[src/rtl/alu_acc_seq_if.sv]
// Operation/result bus between the control unit and the accumulator ALU.
// The control unit is the master: it presents an opcode and BR operand
// under a valid/ready handshake and observes the accumulator, flags and
// status outputs.
interface alu_acc_seq_if #(
    parameter int DATA_W = 16
);
    logic              op_valid;
    logic              op_ready;
    logic [3:0]        op_code;
    logic [DATA_W-1:0] br_in;
    logic [DATA_W-1:0] acc_out;
    logic [DATA_W-1:0] acc_hi_out;
    logic [3:0]        flags;        // {ZF, CF, OF, SF}
    logic              busy;
    logic              done;
    logic              div_by_zero;

    modport master (
        output op_valid, op_code, br_in,
        input  op_ready, acc_out, acc_hi_out, flags, busy, done, div_by_zero
    );

    modport slave (
        input  op_valid, op_code, br_in,
        output op_ready, acc_out, acc_hi_out, flags, busy, done, div_by_zero
    );
endinterface

[src/rtl/alu_acc_seq.sv]
// Parametrised accumulator ALU. Logic, add, sub and shift ops retire at the
// acceptance edge; MUL (shift-add) and DIV (restoring) iterate for DATA_W
// cycles in private working registers so the architectural accumulator
// holds its old value until writeback. DATA_W must be a power of two >= 4.
module alu_acc_seq #(
    parameter int DATA_W = 16
) (
    input  logic         clk,
    input  logic         rst_n,
    alu_acc_seq_if.slave bus
);
    localparam int SH_W = $clog2(DATA_W);

    typedef enum logic [3:0] {
        OP_CLR = 4'd0,
        OP_ADD = 4'd1,
        OP_SUB = 4'd2,
        OP_MUL = 4'd3,
        OP_DIV = 4'd4,
        OP_SHL = 4'd5,
        OP_SHR = 4'd6,
        OP_AND = 4'd7,
        OP_OR  = 4'd8,
        OP_NOT = 4'd9
    } op_e;

    typedef enum logic {
        ST_IDLE = 1'b0,
        ST_RUN  = 1'b1
    } state_e;

    state_e            state_q, state_d;
    logic [SH_W-1:0]   cnt_q, cnt_d;
    logic              is_div_q, is_div_d;
    logic [DATA_W-1:0] br_q, br_d;
    logic [DATA_W-1:0] work_hi_q, work_hi_d;   // partial product high / remainder
    logic [DATA_W-1:0] work_lo_q, work_lo_d;   // multiplier bits / quotient bits
    logic [DATA_W-1:0] acc_q, acc_d;
    logic [DATA_W-1:0] acc_hi_q, acc_hi_d;
    logic [3:0]        flags_q, flags_d;
    logic              done_q, done_d;
    logic              dbz_q, dbz_d;

    // Flag word from an accumulator result plus op-specific carry/overflow.
    function automatic logic [3:0] mk_flags(input logic [DATA_W-1:0] res,
                                            input logic cf, input logic of);
        return {res == '0, cf, of, res[DATA_W-1]};
    endfunction

    // Single-cycle datapath, driven from the live operand at acceptance.
    logic [SH_W-1:0] sh_amt;
    logic [DATA_W:0] add_sum;
    logic [DATA_W:0] sub_diff;
    logic [DATA_W:0] shl_ext;    // {carry_out, result}
    logic [DATA_W:0] shr_ext;    // {result, carry_out}
    logic            add_of;
    logic            sub_of;

    assign sh_amt   = bus.br_in[SH_W-1:0];
    assign add_sum  = {1'b0, acc_q} + {1'b0, bus.br_in};
    assign sub_diff = {1'b0, acc_q} - {1'b0, bus.br_in};   // MSB is the borrow
    assign shl_ext  = {1'b0, acc_q} << sh_amt;
    assign shr_ext  = {acc_q, 1'b0} >> sh_amt;
    assign add_of   = (acc_q[DATA_W-1] == bus.br_in[DATA_W-1]) &&
                      (add_sum[DATA_W-1] != acc_q[DATA_W-1]);
    assign sub_of   = (acc_q[DATA_W-1] != bus.br_in[DATA_W-1]) &&
                      (sub_diff[DATA_W-1] != acc_q[DATA_W-1]);

    // One iteration of the multi-cycle datapath, driven from the latched operand.
    logic [DATA_W:0]   mul_sum;
    logic [DATA_W-1:0] mul_hi;
    logic [DATA_W-1:0] mul_lo;
    logic [DATA_W:0]   div_shift;
    logic [DATA_W:0]   div_sub;
    logic              div_fits;
    logic [DATA_W-1:0] div_rem;
    logic [DATA_W-1:0] div_quo;

    assign mul_sum   = {1'b0, work_hi_q} + (work_lo_q[0] ? {1'b0, br_q} : '0);
    assign mul_hi    = mul_sum[DATA_W:1];
    assign mul_lo    = {mul_sum[0], work_lo_q[DATA_W-1:1]};
    assign div_shift = {work_hi_q, work_lo_q[DATA_W-1]};
    assign div_sub   = div_shift - {1'b0, br_q};
    assign div_fits  = div_shift >= {1'b0, br_q};
    assign div_rem   = div_fits ? div_sub[DATA_W-1:0] : div_shift[DATA_W-1:0];
    assign div_quo   = {work_lo_q[DATA_W-2:0], div_fits};

    // Next-state logic: op acceptance and decode in IDLE, iteration and writeback in RUN.
    always_comb begin
        // NOTE: every signal gets a default first so no path leaves it unassigned (no latch).
        state_d   = state_q;
        cnt_d     = cnt_q;
        is_div_d  = is_div_q;
        br_d      = br_q;
        work_hi_d = work_hi_q;
        work_lo_d = work_lo_q;
        acc_d     = acc_q;
        acc_hi_d  = acc_hi_q;
        flags_d   = flags_q;
        done_d    = 1'b0;
        dbz_d     = dbz_q;

        case (state_q)
            ST_IDLE: begin
                if (bus.op_valid) begin
                    done_d = 1'b1;
                    dbz_d  = 1'b0;
                    case (bus.op_code)
                        OP_CLR: begin
                            acc_d    = '0;
                            acc_hi_d = '0;
                            flags_d  = mk_flags('0, 1'b0, 1'b0);
                        end
                        OP_ADD: begin
                            acc_d   = add_sum[DATA_W-1:0];
                            flags_d = mk_flags(add_sum[DATA_W-1:0], add_sum[DATA_W], add_of);
                        end
                        OP_SUB: begin
                            acc_d   = sub_diff[DATA_W-1:0];
                            flags_d = mk_flags(sub_diff[DATA_W-1:0], sub_diff[DATA_W], sub_of);
                        end
                        OP_SHL: begin
                            acc_d   = shl_ext[DATA_W-1:0];
                            flags_d = mk_flags(shl_ext[DATA_W-1:0], shl_ext[DATA_W], 1'b0);
                        end
                        OP_SHR: begin
                            acc_d   = shr_ext[DATA_W:1];
                            flags_d = mk_flags(shr_ext[DATA_W:1], shr_ext[0], 1'b0);
                        end
                        OP_AND: begin
                            acc_d   = acc_q & bus.br_in;
                            flags_d = mk_flags(acc_q & bus.br_in, 1'b0, 1'b0);
                        end
                        OP_OR: begin
                            acc_d   = acc_q | bus.br_in;
                            flags_d = mk_flags(acc_q | bus.br_in, 1'b0, 1'b0);
                        end
                        OP_NOT: begin
                            acc_d   = ~bus.br_in;
                            flags_d = mk_flags(~bus.br_in, 1'b0, 1'b0);
                        end
                        OP_MUL: begin
                            done_d    = 1'b0;
                            state_d   = ST_RUN;
                            cnt_d     = SH_W'(DATA_W - 1);
                            is_div_d  = 1'b0;
                            br_d      = bus.br_in;
                            work_hi_d = '0;
                            work_lo_d = acc_q;
                        end
                        OP_DIV: begin
                            if (bus.br_in == '0) begin
                                // Divide by zero retires immediately with a saturated quotient.
                                acc_d    = '1;
                                acc_hi_d = acc_q;
                                flags_d  = mk_flags('1, 1'b0, 1'b1);
                                dbz_d    = 1'b1;
                            end else begin
                                done_d    = 1'b0;
                                state_d   = ST_RUN;
                                cnt_d     = SH_W'(DATA_W - 1);
                                is_div_d  = 1'b1;
                                br_d      = bus.br_in;
                                work_hi_d = '0;
                                work_lo_d = acc_q;
                            end
                        end
                        default: ;   // NOP: only done and the sticky clear
                    endcase
                end
            end

            ST_RUN: begin
                cnt_d = cnt_q - 1'b1;
                if (is_div_q) begin
                    work_hi_d = div_rem;
                    work_lo_d = div_quo;
                end else begin
                    work_hi_d = mul_hi;
                    work_lo_d = mul_lo;
                end
                if (cnt_q == '0) begin
                    state_d = ST_IDLE;
                    done_d  = 1'b1;
                    if (is_div_q) begin
                        acc_d    = div_quo;
                        acc_hi_d = div_rem;
                        flags_d  = mk_flags(div_quo, 1'b0, 1'b0);
                    end else begin
                        acc_d    = mul_lo;
                        acc_hi_d = mul_hi;
                        flags_d  = mk_flags(mul_lo, |mul_hi, |mul_hi);
                    end
                end
            end

            default: state_d = ST_IDLE;
        endcase
    end

    // State and datapath registers; reset abandons any op in flight.
    always_ff @(posedge clk or negedge rst_n) begin
        if (!rst_n) begin
            state_q   <= ST_IDLE;
            cnt_q     <= '0;
            is_div_q  <= 1'b0;
            br_q      <= '0;
            work_hi_q <= '0;
            work_lo_q <= '0;
            acc_q     <= '0;
            acc_hi_q  <= '0;
            flags_q   <= '0;
            done_q    <= 1'b0;
            dbz_q     <= 1'b0;
        end else begin
            // NOTE: non-blocking so every register samples the pre-edge values.
            state_q   <= state_d;
            cnt_q     <= cnt_d;
            is_div_q  <= is_div_d;
            br_q      <= br_d;
            work_hi_q <= work_hi_d;
            work_lo_q <= work_lo_d;
            acc_q     <= acc_d;
            acc_hi_q  <= acc_hi_d;
            flags_q   <= flags_d;
            done_q    <= done_d;
            dbz_q     <= dbz_d;
        end
    end

    assign bus.op_ready    = (state_q == ST_IDLE);
    assign bus.busy        = (state_q == ST_RUN);
    assign bus.acc_out     = acc_q;
    assign bus.acc_hi_out  = acc_hi_q;
    assign bus.flags       = flags_q;
    assign bus.done        = done_q;
    assign bus.div_by_zero = dbz_q;
endmodule
[src/flat_wrapper.sv]
// flat-port wrapper written by rule: the top's interface ports become plain ports
module alu_acc_seq_flat 
#(
    parameter int DATA_W = 16
)
  (clk, rst_n, bus_op_valid, bus_op_code, bus_br_in, bus_op_ready, bus_acc_out, bus_acc_hi_out, bus_flags, bus_busy, bus_done, bus_div_by_zero);
  alu_acc_seq_if #(.DATA_W(DATA_W)) bus_i ();
  input  logic clk;
  input  logic rst_n;
  input wire logic [$bits(bus_i.op_valid)-1:0] bus_op_valid;
  input wire logic [$bits(bus_i.op_code)-1:0] bus_op_code;
  input wire logic [$bits(bus_i.br_in)-1:0] bus_br_in;
  output wire logic [$bits(bus_i.op_ready)-1:0] bus_op_ready;
  output wire logic [$bits(bus_i.acc_out)-1:0] bus_acc_out;
  output wire logic [$bits(bus_i.acc_hi_out)-1:0] bus_acc_hi_out;
  output wire logic [$bits(bus_i.flags)-1:0] bus_flags;
  output wire logic [$bits(bus_i.busy)-1:0] bus_busy;
  output wire logic [$bits(bus_i.done)-1:0] bus_done;
  output wire logic [$bits(bus_i.div_by_zero)-1:0] bus_div_by_zero;
  assign bus_i.op_valid = bus_op_valid;
  assign bus_i.op_code = bus_op_code;
  assign bus_i.br_in = bus_br_in;
  assign bus_op_ready = bus_i.op_ready;
  assign bus_acc_out = bus_i.acc_out;
  assign bus_acc_hi_out = bus_i.acc_hi_out;
  assign bus_flags = bus_i.flags;
  assign bus_busy = bus_i.busy;
  assign bus_done = bus_i.done;
  assign bus_div_by_zero = bus_i.div_by_zero;
  alu_acc_seq #(.DATA_W(DATA_W)) u_core (.clk(clk), .rst_n(rst_n), .bus(bus_i));
endmodule
[config.mk]
export PLATFORM = ihp-sg13g2
export DESIGN_NAME = alu_acc_seq_flat
export DESIGN_NICKNAME = d
export VERILOG_FILES = /design/src/rtl/alu_acc_seq_if.sv /design/src/rtl/alu_acc_seq.sv /design/src/flat_wrapper.sv
export SDC_FILE = /design/constraint.sdc
export NUM_CORES = 1
export LEC_CHECK = 0
export BUFFER_PORTS_ARGS = -buffer_cell sg13g2_buf_2
export CORE_ASPECT_RATIO = 0.75
export CORE_UTILIZATION = 55
export DETAILED_ROUTE_END_ITERATION = 7
export GPL_ROUTABILITY_DRIVEN = 0
export PLACE_DENSITY = 0.78
export SYNTH_ARGS = -nofsm -noshare
export SYNTH_HDL_FRONTEND = slang
export SYNTH_SLANG_ARGS = --single-unit
export TNS_END_PERCENT = 1
[constraint.sdc]
create_clock -name clk -period 4.35 [get_ports clk]
set_input_delay 0.2175 -clock clk [delete_from_list [all_inputs] [get_ports clk]]
set_output_delay 0.2175 -clock clk [all_outputs]
set_load 0.005 [all_outputs]
==> summary.txt, run 1 <==
crit-path most repeated cell -> a21oi_1
Nets -> 1735
CTS Buf Count -> 17
Worst-Margin Slew -> 0.609 ns
row cnt -> 43
Final ANT Viol Nets -> 0
Vias -> 12500
DP HPWL -> 45.1 mm
global route overflow -> 0
Die X -> 256 um
Pleak -> 1.03 uW
Final Setup Violations -> 0
n_taps -> 0
Mean Syn Cell Area -> 12.1 um2
area added between synthesis and finish -> 3.29%
Critical path origin -> u_core.br_q[1]$_DFFE_PN0P_
Rel. slew slack -> 75.7%
skew final -> 0.00646 ns
Switching Power -> 3190 uW
Period Utilization, post-route -> 68.4%
failing checks -> fanout limit
max_cap viols -> 0
#FFs+latches synth -> 91
Ant. Diodes -> 0
outcome -> complete, but fails checks
Reg-to-Reg Start -> u_core.br_q[1]$_DFFE_PN0P_
Hold Vio Cnt, Final -> 0
hold wc startpoint -> bus_br_in[10]
worst hold slack -> 0.145 ns
CP cell instances -> nand2b_1 > a21o_1 > a221oi_1 > or3_2 > and4_1 > a21oi_1 > nand2b_2 > a221oi_1 > buf_1 > buf_1 > nand2_1 > xnor2_1 > a21o_1 > a21oi_1 > a21oi_1
vias in the first global route -> 12100
DR pass1 iterations -> 6
I/O Buffers -> 62
synthesized area -> 20100 um2
CTS max path bufs -> 2
CTS resizes -> 0
hold_buf cts -> 0
I/O pins -> 63
Core ar. -> 35800 um2
Critical Path Max Stage Delay -> 0.49 ns
Die Ht -> 201 um
library cells used by synthesis -> 42
Filler cells -> 2079
Metal2 GRT Util -> 30.6%
Worst Hold Class -> input pin to register
CP startpoint kind -> register
Total GRT Usage -> 14.2%
Multi-input gate area -> 13300 um2
per-cell routed wire length -> 32.4 um
CTS Sinks -> 91
Clk pin slew, worst setup/hold paths -> 0.03 ns
CP max-delay cell -> a221oi_1
minimum clock period after layout -> 2.98 ns
Synthesized Nets -> 1686
Worst setup EP type -> register
Tot Pwr -> 7000 uW
worst skew pair latency -> 0.30 ns
critical path arrival -> 3.15 ns
Top FF cell, synth -> dfrbpq_1
Metal4 Use GR -> 0.337%
Setup CP Type -> register to register
Gate power share -> 59.4%
first-pass GRT wire length -> 84.3 mm
worst path required time -> 4.52 ns
maximum VDD drop -> 9670 uV
CTS tree -> done
setup tns final -> 0 ns
max-fanout violation count -> 1
Reg area -> 4460 um2
GRT Metal3 Usage -> 25.9%
R2R setup slack -> 1.37 ns
Post-CTS Setup Bufs -> 0
Vias/cell -> 7.32
fraction of layout cells with a size suffix above 1 -> 6.12%
RSZ-0062 raised after global routing -> no
Pwr per Cell Area -> 338 nW/um2
Seq/Total Area, Yosys -> 22.2%
Worst Path Max Fanout -> 8
gr busiest metal -> Metal2
Metal4 Routed Length -> 4.02 mm
Switching Share -> 45.5%
largest net degree at the start of global routing -> 17
sequential power share -> 28.8%
initial antenna violation count -> 0
synth warn -> 1
Total Wirelength -> 55.6 mm
Slew Viols, Final -> 0
Max Fclk -> 0.336 GHz
Post-Synthesis Cells -> 1663
internal power -> 3810 uW
Metal2 wire length -> 22.6 mm
Metal3 wire len -> 28.3 mm
Clk pwr share -> 11.8%
H-tree depth -> 4
die footprint -> 51300 um2
CTS Root Cell -> buf_8
Starting Density -> 56.1%
# DRC -> 0
DR iter-0 viols -> 1257
-- metal layers --
metal   part of all wire (%)  up-vias
Metal2                    41     5824
Metal5                   1.3        -
Metal4                   7.2       64
Metal1                     -     5912
Metal3                    51      749
-- worst max-delay path: cells and delay by family (launching register included) --
kind	cells	cell delay [ns]
buffers and inverters	2	0.43
and+or+nand+nor	5	0.73
xor gates and xnor gates	1	0.10
DFF	1	0.23
AOI/OAI and AO/OA	7	1.37
-- logic make-up after synthesis --
logic type | after synthesis | synth area share [%]
flip-flops | 91 | 22.2
buffers and inverters | 279 | 11.7
XOR/XNOR | 93 | 6.72
AND/OR/NAND/NOR | 658 | 28.3
AO/OA/AOI/OAI | 466 | 23.6
multiplexers | 76 | 7.46
-- synthesized netlist by cell type (2+ instances only) --
cell	count	share of area (%)
o21ai_1	184	8.3
nor2_1	174	6.3
nand2_1	164	5.9
a21oi_1	151	6.8
buf_1	142	5.1
dfrbpq_1	91	22
mux2_1	70	6.3
inv_1	69	1.9
xnor2_1	67	4.8
nor3_1	55	2.5
a221oi_1	50	3.6
nand3_1	43	1.9
a21o_1	38	2.4
nor2b_1	38	1.7
a22oi_1	37	2.0
nand2b_1	36	1.6
buf_2	32	1.4
nand4_1	27	1.5
nor4_1	27	1.5
xor2_1	26	1.9
and2_1	21	0.95
or2_1	20	0.90
buf_4	16	1.2
buf_8	12	1.4
nand3b_1	10	0.63
or3_1	9	0.57
or4_1	8	0.58
and3_1	6	0.38
and4_1	6	0.43
mux4_1	6	1.1
nor2_2	5	0.27
a21oi_2	4	0.29
inv_2	4	0.14
nor4_2	3	0.33
a21o_2	2	0.14
buf_16	2	0.45
inv_4	2	0.11
nand2_2	2	0.11
-- metrics by stage --
stage	cell area (um2)	std cells	setup slack, ns	util, %
finish	20700	1715	1.37	57.9
floorplan	20100	1663	2.27	-
global route	20700	1715	1.20	57.9
global placement	20000	1693	1.57	55.8
detailed placement	20000	1693	1.48	55.8
CTS	20700	1715	1.44	57.9
-- flip-flops by register name, indices dropped and copies added (netlist names) --
signal and flops:
u_core.work_lo_q 16, u_core.work_hi_q 16, u_core.bus.div_by_zero 1, u_core.bus.flags 4, u_core.bus.busy 1, u_core.is_div_q 1, u_core.bus.done 1, u_core.bus.acc_hi_out 16
u_core.bus.acc_out 15, u_core.cnt_q 4, u_core.br_q 16
-- area by class of cell --
type,instances,area share [%]
multi-input cells,1293,64.0
flip-flops and latches,91,21.5
repair buffers,234,8.73
clock buffers,17,3.61
inverters,75,2.06
clock inverters,5,0.131
-- cell usage in the layout (no fill, tap or decap), drive strengths merged, types with 20 or more instances in the layout --
master  instances
buf           251
o21ai         184
nor2          179
nand2         166
a21oi         155
dfrbpq         91
inv            80
mux2           70
xnor2          67
nor3           55
a221oi         50
nand3          43
a21o           40
nor2b          39
a22oi          37
nand2b         37
nor4           30
nand4          27
xor2           26
and2           21
or2            20
-- power groups by stage --
stage | clock [uW] | combinational [uW] | sequential (uW)
finish | 823 | 4160 | 2020
global route | 858 | 4500 | 2050
CTS | 827 | 4030 | 2010
detailed placement | 0 | 3980 | 2010
global placement | 0 | 3900 | 2010
floorplan | 0 | 3270 | 1800
-- path summary, 6_finish.rpt --
check	cells past startpoint	end
setup / recovery	15	u_core.bus.acc_hi_out[6]$_DFFE_PN0P_
hold / removal	3	u_core.br_q[10]$_DFFE_PN0P_
setup reg to reg	15	u_core.bus.acc_hi_out[6]$_DFFE_PN0P_
hold reg to reg	2	u_core.bus.acc_hi_out[2]$_DFFE_PN0P_
max in group asynchronous	5	u_core.bus.acc_hi_out[5]$_DFFE_PN0P_
min in group asynchronous	1	u_core.bus.acc_hi_out[12]$_DFFE_PN0P_
Note: power is estimated with default switching activity, not from simulation.
==> run 2: changes to the inputs <==
==> constraint.sdc (replaced) <==
create_clock -name clk -period 2.9 [get_ports clk]
set_input_delay 0.145 -clock clk [delete_from_list [all_inputs] [get_ports clk]]
set_output_delay 0.145 -clock clk [all_outputs]
set_load 0.005 [all_outputs]
==> run 2 against run 1 <==
The flow still finishes with violations (fanout limit); global-route usage is 0.15 points higher; sequential cell count stayed put; final cell count is 0.82% higher; sequential share of layout area is 0.11 points lower; combinational power is 49% higher; worst hold slack worse by 0.081 ns; critical endpoint is now u_core.bus.flags[1]$_DFFE_PN0P_; maximum frequency is 8.9% higher.
==> summary.txt, run 2 (synthesized netlist as in run 1, its figures left out) <==
die footprint -> 51300 um2
n_taps -> 0
Setup CP Type -> register to register
Final Setup Violations -> 0
worst path required time -> 3.07 ns
Worst setup EP type -> register
worst skew pair latency -> 0.30 ns
Vias/cell -> 7.40
initial antenna violation count -> 0
internal power -> 5740 uW
CTS Buf Count -> 17
DR iter-0 viols -> 1379
Worst Hold Class -> input pin to async pin
Metal4 Routed Length -> 4.44 mm
most frequent cells in the layout -> 184 x o21ai_1, 181 x buf_1, 174 x nor2_1
Max Fclk -> 0.366 GHz
failing checks -> fanout limit
Starting Density -> 56.1%
per-cell routed wire length -> 32.4 um
Critical path origin -> u_core.work_hi_q[2]$_DFFE_PN0P_
outcome -> complete, but fails checks
RSZ-0062 raised after global routing -> no
CTS tree -> done
CP startpoint kind -> register
Worst Path Max Fanout -> 7
Clk pwr share -> 11.9%
critical path arrival -> 2.90 ns
Tot Pwr -> 10500 uW
minimum clock period after layout -> 2.73 ns
commonest non-fill, non-tap cell in the layout -> o21ai_1
vias in the first global route -> 12200
DR pass1 iterations -> 5
Switching Power -> 4760 uW
Worst Reg2Reg Path Length in Cells -> 14
Filler cells -> 2063
first-pass GRT wire length -> 84.9 mm
maximum VDD drop -> 10100 uV
Core ar. -> 35800 um2
Gate power share -> 58.9%
Reg-to-Reg Start -> u_core.work_hi_q[2]$_DFFE_PN0P_
hold_buf cts -> 0
Critical Path Max Stage Delay -> 0.36 ns
setup tns final -> 0 ns
max-fanout violation count -> 1
Slew Viols, Final -> 0
Hold Vio Cnt, Final -> 0
Total GRT Usage -> 14.3%
Metal2 wire length -> 22.0 mm
Nets -> 1749
Vias -> 12800
Ant. Diodes -> 0
I/O pins -> 63
Die X -> 256 um
max_cap viols -> 0
Final ANT Viol Nets -> 0
Pleak -> 1.03 uW
CP Capture Point -> u_core.bus.flags[1]$_DFFE_PN0P_
Clk pin slew, worst setup/hold paths -> 0.03 ns
Switching Share -> 45.3%
Die Ht -> 201 um
CTS max path bufs -> 2
Pwr per Cell Area -> 504 nW/um2
largest net degree at the start of global routing -> 17
fraction of layout cells with a size suffix above 1 -> 6.36%
Metal3 wire len -> 27.7 mm
Worst-Margin Slew -> 0.605 ns
CTS Sinks -> 91
Total Wirelength -> 56.1 mm
row cnt -> 43
DP HPWL -> 45.6 mm
# DRC -> 0
CTS Root Cell -> buf_8
CP cell instances -> buf_1 > nand3_1 > a21oi_2 > a221oi_1 > a221oi_1 > o21ai_1 > o21ai_1 > a22oi_1 > a21o_1 > a21o_2 > nand3_1 > a21oi_2 > and4_1 > a22oi_1
Period Utilization, post-route -> 94.2%
R2R setup slack -> 0.17 ns
area added between synthesis and finish -> 3.84%
skew final -> 0.00626 ns
Rel. slew slack -> 75.9%
global route overflow -> 0
I/O Buffers -> 62
CP max-delay cell -> o21ai_1
sequential power share -> 29.2%
reg-to-reg endpoint -> u_core.bus.flags[1]$_DFFE_PN0P_
worst hold slack -> 0.0632 ns
H-tree depth -> 4
run 2: changes by cell type in the layout (fill, tap and decap cells not counted):
cell,before,now
buf_1,172,181
buf_2,62,67
run 2: power groups by stage:
stage / clock [uW] / combinational, uW / sequential, uW
2_1_floorplan: 0 / 4900 / 2700
3_3_place_gp: 0 / 5800 / 3050
3_5_place_dp: 0 / 5940 / 3070
4_1_cts: 1250 / 6000 / 3060
5_1_grt: 1300 / 6710 / 3130
6_report: 1250 / 6190 / 3070
run 2: worst min-delay path by stage:
stage	to	slack (ns)	depth (start not counted)
4_1_cts	u_core.work_hi_q[11]$_DFFE_PN0P_	0.05	1
3_5_place_dp	u_core.bus.div_by_zero$_DFFE_PN0P_	0.29	2
5_1_grt	u_core.work_hi_q[11]$_DFFE_PN0P_	0.05	1
3_3_place_gp	u_core.bus.div_by_zero$_DFFE_PN0P_	0.28	2
2_1_floorplan	u_core.br_q[0]$_DFFE_PN0P_	0.24	0
6_report	u_core.work_hi_q[11]$_DFFE_PN0P_	0.06	1
run 2: cell type report:
type | count | area (um2) | area share (%)
timing repair buffer | 248 | 1920 | 9.21
sequential | 91 | 4460 | 21.4
clock buffer | 17 | 749 | 3.59
clock inverter | 5 | 27.2 | 0.130
inverter | 75 | 426 | 2.04
multi-input combinational | 1293 | 13300 | 63.6
run 2: what timing repair did:
action / in CTS / in global routing
resized for setup: 0 / 0
setup endpoints to repair: 0 / 3
setup buffers: 0 / 2
run 2: worst max-delay path: cells and delay by family, from the launching register on:
kind | cells | cell delay (ns)
AND/OR/NAND/NOR | 3 | 0.39
flip-flops | 1 | 0.23
buffers and inverters | 1 | 0.12
AO/OA/AOI/OAI | 10 | 1.87
run 2: per-layer routing:
metal | part of all wire (%) | track usage, %
Metal2 | 39 | 30.2
Metal5 | 3.5 | 1.22
Metal4 | 7.9 | 0.510
Metal3 | 49 | 25.7
run 2: stage by stage:
stage	instance area, um2	setup WS, ns	instances	utilization, %
finish	20900	0.167	1729	58.2
global route	20900	0.00741	1729	58.2
CTS	20800	0.142	1727	58.2
detailed placement	20100	0.186	1705	56.0
global placement	20100	0.291	1705	56.0
floorplan	20100	0.822	1663	-
==> run 3: changes to the inputs <==
--- a/config.mk
+++ b/config.mk
@@ -10,7 +10,7 @@
 export CORE_UTILIZATION = 55
 export DETAILED_ROUTE_END_ITERATION = 7
 export GPL_ROUTABILITY_DRIVEN = 0
-export PLACE_DENSITY = 0.78
+export PLACE_DENSITY_LB_ADDON = 0.1
 export SYNTH_ARGS = -nofsm -noshare
 export SYNTH_HDL_FRONTEND = slang
 export SYNTH_SLANG_ARGS = --single-unit
==> run 3 against run 2 <==
The run still ends with fanout limit unresolved; routed wire length grew 0.99%; cell area is 0.39% higher; power rose by 0.28%; sequential cell count unchanged; clock skew about the same; register-to-register slack better by 0.06 ns; largest power group unchanged.
==> summary.txt, run 3 (synthesized netlist as in run 1, its figures left out) <==
row cnt -> 43
R2R setup slack -> 0.23 ns
Metal2 GRT Util -> 29.4%
Filler cells -> 2159
Core ar. -> 35800 um2
Final ANT Viol Nets -> 0
vias in the first global route -> 12100
CTS Root Cell -> buf_8
per-cell routed wire length -> 32.6 um
Metal4 Use GR -> 0.259%
commonest non-fill, non-tap cell in the layout -> o21ai_1
most frequent cells in the layout -> 184 x o21ai_1, 180 x buf_1, 174 x nor2_1
Ant. Diodes -> 0
CTS Sinks -> 91
DP Area -> 20100 um2
Pleak -> 1.01 uW
Clk pin slew, worst setup/hold paths -> 0.03 ns
H-tree depth -> 4
Total GRT Usage -> 14.5%
Rel. slew slack -> 73.7%
area added between synthesis and finish -> 4.25%
Metal2 wire length -> 22.5 mm
critical path arrival -> 2.84 ns
initial antenna violation count -> 0
# DRC -> 0
die footprint -> 51300 um2
DR pass1 iterations -> 5
Setup CP Type -> register to register
Worst setup EP type -> register
hold endpoint -> u_core.br_q[12]$_DFFE_PN0P_
largest net degree at the start of global routing -> 17
CTS max path bufs -> 2
DP HPWL -> 46.5 mm
CTS resizes -> 0
CTS Buf Count -> 17
Worst Hold Class -> input pin to register
hold path depth -> 3
minimum clock period after layout -> 2.67 ns
Period Utilization, post-route -> 92.1%
fraction of layout cells with a size suffix above 1 -> 6.74%
Metal4 Routed Length -> 3.30 mm
CTS tree -> done
CP startpoint kind -> register
global route overflow -> 0
Max Fclk -> 0.375 GHz
outcome -> complete, but fails checks
Vias -> 12400
Worst-Margin Slew -> 0.660 ns
Pwr per Cell Area -> 503 nW/um2
first-pass GRT wire length -> 85.2 mm
reg-to-reg endpoint -> u_core.bus.acc_hi_out[5]$_DFFE_PN0P_
Metal3 wire len -> 30.1 mm
Reg-to-Reg Start -> u_core.br_q[1]$_DFFE_PN0P_
setup tns final -> 0 ns
Slew Viols, Final -> 0
max_cap viols -> 0
worst skew pair latency -> 0.30 ns
RSZ-0062 raised after global routing -> no
final instance area -> 20900 um2
gr busiest metal -> Metal2
Die X -> 256 um
Hold Vio Cnt, Final -> 0
failing checks -> fanout limit
n_taps -> 0
maximum VDD drop -> 8320 uV
Nets -> 1755
Starting Density -> 56.1%
Die Ht -> 201 um
worst path required time -> 3.07 ns
Worst Reg2Reg Path Length in Cells -> 14
I/O Buffers -> 62
hold wc startpoint -> bus_br_in[12]
Total Wirelength -> 56.6 mm
Worst Path Max Fanout -> 8
worst hold slack -> 0.0638 ns
skew final -> 0.00623 ns
Vias/cell -> 7.14
max-fanout violation count -> 1
DR iter-0 viols -> 1124
I/O pins -> 63
Final Setup Violations -> 0
GRT Metal3 Usage -> 27.7%
-- run 3: changes by cell type in the layout (fill, tap and decap cells not counted) --
cell and change:
buf_2 +4, buf_1 -1, buf_4 +2, buf_8 +1
-- run 3: report_power, final --
part / total (uW) / internal (uW) / switching [uW]
combinational: 6280 / 2400 / 3880
sequential: 3020 / 2540 / 476
clock: 1250 / 831 / 414
total: 10500 / 5770 / 4770
-- run 3: worst max path at each step --
stage / from / to / cells past startpoint
after global placement: u_core.br_q[2]$_DFFE_PN0P_ / u_core.bus.flags[1]$_DFFE_PN0P_ / 14
final: u_core.br_q[1]$_DFFE_PN0P_ / u_core.bus.acc_hi_out[5]$_DFFE_PN0P_ / 14
after CTS: u_core.br_q[2]$_DFFE_PN0P_ / u_core.bus.flags[2]$_DFFE_PN0P_ / 14
after global routing: u_core.bus.acc_out[2]$_DFFE_PN0P_ / u_core.bus.flags[3]$_DFFE_PN0P_ / 14
after floorplan: u_core.br_q[2]$_DFFE_PN0P_ / u_core.bus.flags[1]$_DFFE_PN0P_ / 17
after detailed placement: u_core.br_q[2]$_DFFE_PN0P_ / u_core.bus.flags[2]$_DFFE_PN0P_ / 14
-- run 3: timing repair --
| action | CTS | global route |
|---|---|---|
| setup buffers | 0 | 4 |
| hold endpoints to repair | 0 | 0 |
| hold buffers | 0 | 0 |
| endpoints found under the setup margin | 0 | 4 |
-- run 3: worst max-delay path, stage by stage, from the launching register on --
cell and delay (ns):
dfrbpq_1 0.22, nand2b_1 0.11, a21o_1 0.15, a221oi_1 0.27, or3_2 0.21, and4_1 0.18, a21oi_1 0.04, nand2b_2 0.14
a221oi_1 0.36, buf_1 0.27, nand2_1 0.10, xor2_1 0.11, o21ai_1 0.16, a21oi_1 0.09, a21oi_1 0.12
-- run 3: metrics by stage --
stage          util, %  instances  setup slack (ns)  power (uW)
6_report          58.5       1735             0.230       10500
5_1_grt           58.5       1735            0.0353       11200
4_1_cts           58.4       1731             0.203       10300
3_5_place_dp      56.2       1709             0.227        9040
3_3_place_gp      56.2       1709             0.317        8970
2_1_floorplan        -       1663             0.822        7600
-- run 3: metal layers --
metal | share of wire (%) | vias to the layer above
Metal4 | 5.8 | 46
Metal5 | 1.3 | -
Metal3 | 53 | 581
Metal1 | - | 5947
Metal2 | 40 | 5813
-- run 3: final cells by class --
cell class | instances | area, um2 | area share [%]
Sequential cell | 91 | 4460 | 21.3
Multi-Input combinational cell | 1293 | 13300 | 63.4
Clock inverter | 5 | 27.2 | 0.130
Clock buffer | 17 | 749 | 3.58
Timing Repair Buffer | 254 | 2000 | 9.57
Inverter | 75 | 426 | 2.04
